**src/rtl/id_ex_stage.sv**
```systemverilog
// id_ex_stage: ID/EX pipeline register with operand forwarding, immediate mux
// and ALU control decode behind a valid/ready handshake with stall and flush.
module id_ex_stage #(
    parameter int XLEN    = 64,
    parameter int RADDR_W = 5
) (
    input  logic               clk,
    input  logic               reset,
    input  logic               in_valid,
    output logic               in_ready,
    input  logic [XLEN-1:0]    rs1_data,
    input  logic [XLEN-1:0]    rs2_data,
    input  logic [XLEN-1:0]    imm,
    input  logic               alu_src,
    input  logic [1:0]         alu_class,
    input  logic [2:0]         funct3,
    input  logic               funct7_5,
    input  logic [RADDR_W-1:0] rd,
    input  logic               reg_write,
    input  logic [1:0]         fwd_a,
    input  logic [1:0]         fwd_b,
    input  logic [XLEN-1:0]    fwd_mem_data,
    input  logic [XLEN-1:0]    fwd_wb_data,
    input  logic               stall,
    input  logic               flush,
    output logic               out_valid,
    input  logic               out_ready,
    output logic [XLEN-1:0]    alu_in1,
    output logic [XLEN-1:0]    alu_in2,
    output logic [3:0]         alu_ctrl,
    output logic [RADDR_W-1:0] out_rd,
    output logic               out_reg_write,
    output logic               illegal_op
);
    localparam logic [3:0] ALU_AND = 4'b0000;
    localparam logic [3:0] ALU_OR  = 4'b0001;
    localparam logic [3:0] ALU_ADD = 4'b0010;
    localparam logic [3:0] ALU_SUB = 4'b0110;
    localparam logic [3:0] ALU_SLT = 4'b0111;

    logic            load;
    logic [XLEN-1:0] op_a, op_b, rs2_fwd;
    logic [3:0]      ctrl;
    logic            ill;

    assign in_ready = !stall && (!out_valid || out_ready);
    assign load     = in_valid && in_ready;

    always_comb begin
        op_a    = fwd_a == 2'b01 ? fwd_mem_data : fwd_a == 2'b10 ? fwd_wb_data : rs1_data;
        rs2_fwd = fwd_b == 2'b01 ? fwd_mem_data : fwd_b == 2'b10 ? fwd_wb_data : rs2_data;
        op_b    = alu_src ? imm : rs2_fwd;
        ill     = alu_class[1] && !(funct3 inside {3'b000, 3'b111, 3'b110, 3'b010});
        // funct7[5] selects SUB only for R-type; I-type ADDI ignores it
        ctrl    = !alu_class[1]     ? (alu_class[0] ? ALU_SUB : ALU_ADD) :
                  funct3 == 3'b111 ? ALU_AND :
                  funct3 == 3'b110 ? ALU_OR  :
                  funct3 == 3'b010 ? ALU_SLT :
                  (funct3 == 3'b000 && !alu_class[0] && funct7_5) ? ALU_SUB : ALU_ADD;
    end

    always_ff @(posedge clk) begin
        if (reset) begin
            out_valid     <= 1'b0;
            alu_in1       <= '0;
            alu_in2       <= '0;
            alu_ctrl      <= ALU_ADD;
            out_rd        <= '0;
            out_reg_write <= 1'b0;
            illegal_op    <= 1'b0;
        end else if (flush) begin
            out_valid     <= 1'b0;
            out_reg_write <= 1'b0;
        end else if (!stall) begin
            if (load) begin
                out_valid     <= 1'b1;
                alu_in1       <= op_a;
                alu_in2       <= op_b;
                alu_ctrl      <= ctrl;
                out_rd        <= rd;
                out_reg_write <= reg_write && !ill;
                illegal_op    <= ill;
            end else if (out_ready) begin
                out_valid <= 1'b0;
            end
        end
    end
endmodule

```
**config.mk**
```make
export PLATFORM = asap7
export DESIGN_NAME = id_ex_stage
export DESIGN_NICKNAME = d
export VERILOG_FILES = /design/src/rtl/id_ex_stage.sv
export SDC_FILE = /design/constraint.sdc
export NUM_CORES = 1
export LEC_CHECK = 0
export BUFFER_PORTS_ARGS = -buffer_cell BUFx2_ASAP7_75t_R
export CORE_MARGIN = 0.5
export CORE_UTILIZATION = 46
export CORNER = BC
export CTS_CLUSTER_DIAMETER = 40
export DETAILED_ROUTE_END_ITERATION = 6
export PLACE_DENSITY = 0.78
export SYNTH_ARGS = -nofsm -noshare
export SYNTH_HDL_FRONTEND = slang
export SYNTH_SLANG_ARGS = --single-unit
```
**constraint.sdc**
```tcl
# times in ps, capacitances in fF
create_clock -name clk -period 180 [get_ports clk]
set_input_delay 18 -clock clk [delete_from_list [all_inputs] [get_ports clk]]
set_output_delay 18 -clock clk [all_outputs]
set_load 0.5 [all_outputs]
```
==> impl_metrics.ini, run 1 <==
[clocking]
cts.sinks = 139
clkSlewWorstSetupHoldPaths_ps = 15
root_buffer = BUFx4
cts_tree = done
clock_path_buffers = 2
cts_buffers = 17
clk_latency_ps = 63
cts_max_level = 4

[setup_path]
cpMaxStageDelayCell = OR4x2
cp_cell_sequence = NOR2x1 > OR4x2 > BUFx6f > BUFx12f > NAND2x2 > OA211x2
max_stage_delay_ps = 42
cp-end-kind = flop
startpoint_type = flop
critPathBufInv = 2
cp-startpoint = out_valid$_SDFFE_PP0P_
cp.arrival_ps = 237
cp_top_family = simple AND/OR/NAND/NOR gates
crit-reg2reg-launch = out_valid$_SDFFE_PP0P_
crit_path_max_fanout = 8
crit_type = reg -> reg
required_ps = 235

[global_routing]
grt.overflow.total = 0
grt_usage = 0.152
first_global_vias = 15600
grt_max_degree = 65
grt_first_pass_wirelength_um = 7240

[timing]
hold_viol = 0
tns_ps = -12.3
worst_slack_ps = -1.50
fmax_ghz = 5.51
drv_slew = 0
maxSlewHeadroom = 0.623
setup_viol = 13
rsz0062_at_grt = true
timing.final.crit_share = 1.01
clock_skew_ps = 3.17
worst_pin_slew_ps = 121
whs_ps = 1.75
fin_crit_ps = 182

[logic_synthesis]
seq_area_frac_synth = 0.263
synthCells = 1425
synth_fp_nets = 1768
ys_types = 21
ys_ff_latch = 139
syn_area_per_cell_um2 = 0.108
yosys_warnings = 1
syn_area_um2 = 154
synth_area_leaders = DFFHQNx1 (26%), AO21x1 (15%), OA211x2 (10%)
synth_top_area_share = 0.263
netlist.top_cell.by_area = DFFHQNx1

[pwr]
p_leak_nw = 141
peakVddDrop_mv = 9.32
cellPowerDensity_nw_per_um2 = 17900

[job]
cap_violations = 0

[placement]
globalplace.congestion = 0.591
io_buffer_count = 482
place_hpwl_um = 3450

[floorplan]
fp.coreArea_um2 = 330
start_util = 0.467
fp.dieArea_um2 = 373
die_w_um = 19.3
die_y_um = 19.3
num_rows = 67
ios = 484

[final_layout]
synthToLayoutAreaGrowth_pct = 42.1
diodes = 0
layout.nets = 2484
drive_above_1_share = 0.564

[outcome]
violations = setup timing
outcome = complete, but fails checks

[min_path]
hold_path.class = in -> reg
min-delay-start = rd[2]

[detailed_routing]
drc = 0
wl_um = 4890
first_pass_iters = 4
routedWlPerCell_um = 2.14
via_per_inst = 7.17
vias = 16400
drtIter0Drc = 272
ant_nets = 0
## registers in the layout, summed over array words and instances, names as in the netlist
signal / flops
illegal_op: 1
alu_ctrl: 3
out_rd: 5
alu_in1: 64
out_valid: 1
out_reg_write: 1
alu_in2: 64
## cells in the mapped netlist
library cell / count
BUFx2: 95
OR2x2: 7
AO222x2: 64
BUFx6f: 7
TIELOx1: 1
AO221x1: 1
INVx1: 216
BUFx4f: 5
OA21x2: 2
OR3x1: 64
AND2x2: 131
BUFx3: 28
AND3x1: 4
DFFHQNx1: 139
OAI21x1: 64
NAND2x1: 130
OR4x1: 3
OA211x2: 138
AND4x1: 1
NOR2x1: 68
AO21x1: 257
## path summary, 6_finish.rpt
| path | endpoint | slack, ps | depth (start not counted) |
|---|---|---|---|
| worst max-delay path | alu_in2[32]$_SDFFE_PP0P_ | -2 | 6 |
| worst min-delay path | out_rd[2]$_SDFFE_PP0P_ | 2 | 4 |
| worst max register to register | alu_in2[32]$_SDFFE_PP0P_ | -2 | 6 |
| worst min register to register | alu_in1[48]$_SDFFE_PP0P_ | 43 | 2 |
## cell type report
| cell class | count | area (um2) |
|---|---|---|
| Clock buffer | 26 | 5.45 |
| Clock inverter | 6 | 0.467 |
| Timing Repair Buffer | 832 | 65.6 |
| Tap cell | 134 | 3.91 |
| Fill cell | 1609 | 111 |
| Sequential cell | 139 | 40.5 |
| Inverter | 216 | 9.46 |
| Tie cell | 1 | 0.0437 |
| Multi-Input combinational cell | 934 | 93.9 |
## worst reg2reg max path, stage by stage (launching register included)
cell	delay (ps)
DFFHQNx1	41
NOR2x1	12
OR4x2	42
BUFx6f	21
BUFx12f	30
NAND2x2	8
OA211x2	20
## routing by layer
layer	wire, um	track usage
M4	674	0.0456
M2	1490	0.310
M3	2420	0.327
M7	0	0
M5	305	0.0528
M6	0	0
## repair_timing
| item | CTS | global route |
|---|---|---|
| setup buffers | 1 | 1 |
| hold buffers | 274 | 4 |
| gates resized for setup | 9 | 23 |
| endpoints found under the setup margin | 76 | 116 |
| hold endpoints to repair | 137 | 4 |
| gates cloned | 1 | 5 |
| pin swaps | 1 | 36 |
## power breakdown
group / internal (W) / switching, W / leakage [nW] / total [W]
Combinational: 0.000734 / 0.000521 / 113 / 0.00126
Clock: 0.000862 / 0.000521 / 5.52 / 0.00138
Sequential: 0.00124 / 0.0000381 / 22.7 / 0.00128
## layout by cell type (no fill, tap or decap), types with 7 or more instances in the layout
cell type / instances
BUFx2: 760
AO21x1: 257
INVx1: 215
DFFHQNx1: 139
OA211x2: 138
AND2x2: 130
NAND2x1: 124
NOR2x1: 68
OR3x1: 64
OAI21x1: 64
AO222x2: 64
BUFx6f: 29
BUFx3: 27
BUFx10: 16
BUFx4f: 10
BUFx12f: 7
## logic make-up (layout without fill, tap and decap cells)
| kind of cell | Yosys count | after routing | share of synthesized area |
|---|---|---|---|
| AOI/OAI and AO/OA | 526 | 526 | 0.373 |
| buffers and inverters | 351 | 1080 | 0.132 |
| DFF | 139 | 139 | 0.263 |
| other | 1 | 1 | 0.000283 |
| and+or+nand+nor | 408 | 408 | 0.232 |
## through the flow
stage	instances	power [W]	setup WS (ps)	area (um2)	util
4_1_cts	2278	0.00389	-2.26	217	0.658
5_1_grt	2288	0.00400	-6.02	219	0.664
2_1_floorplan	1425	0.00203	5.74	154	-
3_5_place_dp	1970	0.00237	-14.2	191	0.577
3_3_place_gp	1970	0.00236	-11.3	191	0.577
6_report	2288	0.00392	-1.50	219	0.664
Power figures use the tool's default switching activity.
==> run 2, diff against run 1 <==
Settings changed: CORE_UTILIZATION 46 to 45, GPL_TIMING_DRIVEN set to 0, PLACE_DENSITY 0.78 to 0.77.
Clock period 180 ps to 155 ps, I/O delays scaled along.
==> impl_metrics.ini, run 2 (synthesized netlist as in run 1, its figures left out) <==
[clocking]
cts.sinks = 139
cts_buffers = 17
clock_path_buffers = 2
cts_max_level = 4
clk_latency_ps = 63
clkSlewWorstSetupHoldPaths_ps = 13
cts_tree = done
root_buffer = BUFx4

[setup_path]
crit-reg2reg-launch = out_valid$_SDFFE_PP0P_
cp-end-kind = flop
max_stage_delay_ps = 42
crit_type = reg -> reg
cp-startpoint = out_valid$_SDFFE_PP0P_
cpMaxStageDelayCell = DFFHQNx1
startpoint_type = flop
cp.arrival_ps = 233
cp_cell_sequence = BUFx3 > OA211x2 > AND2x4 > BUFx12f > BUFx6f > OR3x1 > OAI21x1
critPathBufInv = 3
crit_path_max_fanout = 10
cp_top_family = buffers and inverters
required_ps = 207

[floorplan]
num_rows = 68
fp.coreArea_um2 = 339
die_y_um = 19.5
fp.dieArea_um2 = 381
ios = 484
start_util = 0.455
die_w_um = 19.5

[detailed_routing]
drtIter0Drc = 397
ant_nets = 0
via_per_inst = 7.33
vias = 17600
drc = 0
wl_um = 5640
routedWlPerCell_um = 2.34
first_pass_iters = 4

[min_path]
min-delay-start = funct3[1]
hold_path.class = in -> reg

[timing]
setup_viol = 139
maxSlewHeadroom = 0.782
hold_viol = 0
timing.final.crit_share = 1.17
fin_crit_ps = 181
fmax_ghz = 5.52
worst_pin_slew_ps = 69.6
worst_slack_ps = -26.2
clock_skew_ps = 3.92
drv_slew = 0
rsz0062_at_grt = true

[final_layout]
drive_above_1_share = 0.592
layout.nets = 2600
fin_area_um2 = 229
post-route-util = 0.677
synthToLayoutAreaGrowth_pct = 48.7
reg_top3 = alu_in1: 64 flops, alu_in2: 64 flops, out_rd: 5 flops
diodes = 0
layout_common_cells = BUFx2 (885), AO21x1 (257), INVx1 (215), DFFHQNx1 (139), OA211x2 (138)
mostFrequentLayoutCell = BUFx2

[pwr]
peakVddDrop_mv = 9.27
cellPowerDensity_nw_per_um2 = 20200
total_power_w = 0.00464
p_leak_nw = 151

[global_routing]
grt_max_degree = 17
first_global_vias = 16800
grt.overflow.total = 0
grt_usage = 0.172
grt_first_pass_wirelength_um = 8370

[job]
cap_violations = 0

[placement]
io_buffer_count = 482
dp_slack_ps = -32.5
placed_area_um2 = 194
place_hpwl_um = 4150
globalplace.congestion = 0.632

[outcome]
violations = setup timing
outcome = complete, but fails checks
-- run 2: cell types whose count changed in the layout (fill, tap and decap cells not counted), sizes merged --
| cell | before | now |
|---|---|---|
| INV | 222 | 221 |
| BUF | 858 | 975 |
-- run 2: layer usage --
metal / vias up / routed length [um] / part of all wire / global-route usage
M1: 6531 / - / - / -
M2: 8901 / 1770 / 0.31 / 0.374
M3: 1815 / 2750 / 0.49 / 0.362
M4: 377 / 840 / 0.15 / 0.0493
M5: 0 / 273 / 0.048 / 0.0508
M6: 0 / 0 / 0 / 0
M7: - / 0 / 0 / 0
-- run 2: layout make-up --
| type | instances | area (um2) |
|---|---|---|
| Fill cell | 1639 | 110 |
| Multi-Input combinational cell | 934 | 94.6 |
| Timing Repair Buffer | 813 | 60.9 |
| Sequential cell | 139 | 40.5 |
| Buffer | 135 | 14.0 |
| Inverter | 216 | 9.46 |
| Clock buffer | 27 | 5.48 |
| Tap cell | 136 | 3.97 |
| Clock inverter | 5 | 0.437 |
| Tie cell | 1 | 0.0437 |
-- run 2: final timing paths --
check / end / slack, ps / depth (start not counted)
setup reg to reg: alu_in1[34]$_SDFFE_PP0P_ / -26 / 7
hold reg to reg: alu_in1[15]$_SDFFE_PP0P_ / 43 / 2
setup / recovery: alu_in1[34]$_SDFFE_PP0P_ / -26 / 7
hold / removal: alu_ctrl[1]$_SDFFE_PP1P_ / 2 / 4
-- run 2: worst register-to-register path, stage by stage (launching register included) --
cell and delay (ps):
DFFHQNx1 42, BUFx3 19, OA211x2 25, AND2x4 18
BUFx12f 15, BUFx6f 19, OR3x1 26, OAI21x1 7
-- run 2: metrics by stage --
step | setup TNS, ps | cells | hold slack, ps
after CTS | -2819 | 2394 | 0.0571
after global placement | -3488 | 2043 | 33.5
after global routing | -3502 | 2406 | 0.107
after detailed placement | -3890 | 2043 | 33.5
final | -2978 | 2406 | 1.68
after floorplan | -1493 | 1425 | 19.1
-- run 2: repair_timing --
item | in CTS | in global routing
endpoints found under the hold margin | 137 | 6
hold buffers | 306 | 7
endpoints found under the setup margin | 139 | 139
pin swaps | 30 | 20
cloned | 8 | 5
setup buffers | 5 | 0
resized for setup | 43 | 43
-- run 2: where the power goes --
group | internal [W] | switching [W] | total, W | leakage [nW]
Combinational | 0.000900 | 0.000653 | 0.00155 | 123
Sequential | 0.00145 | 0.0000468 | 0.00149 | 22.7
Clock | 0.00100 | 0.000597 | 0.00160 | 5.52
Total | 0.00335 | 0.00130 | 0.00464 | 151
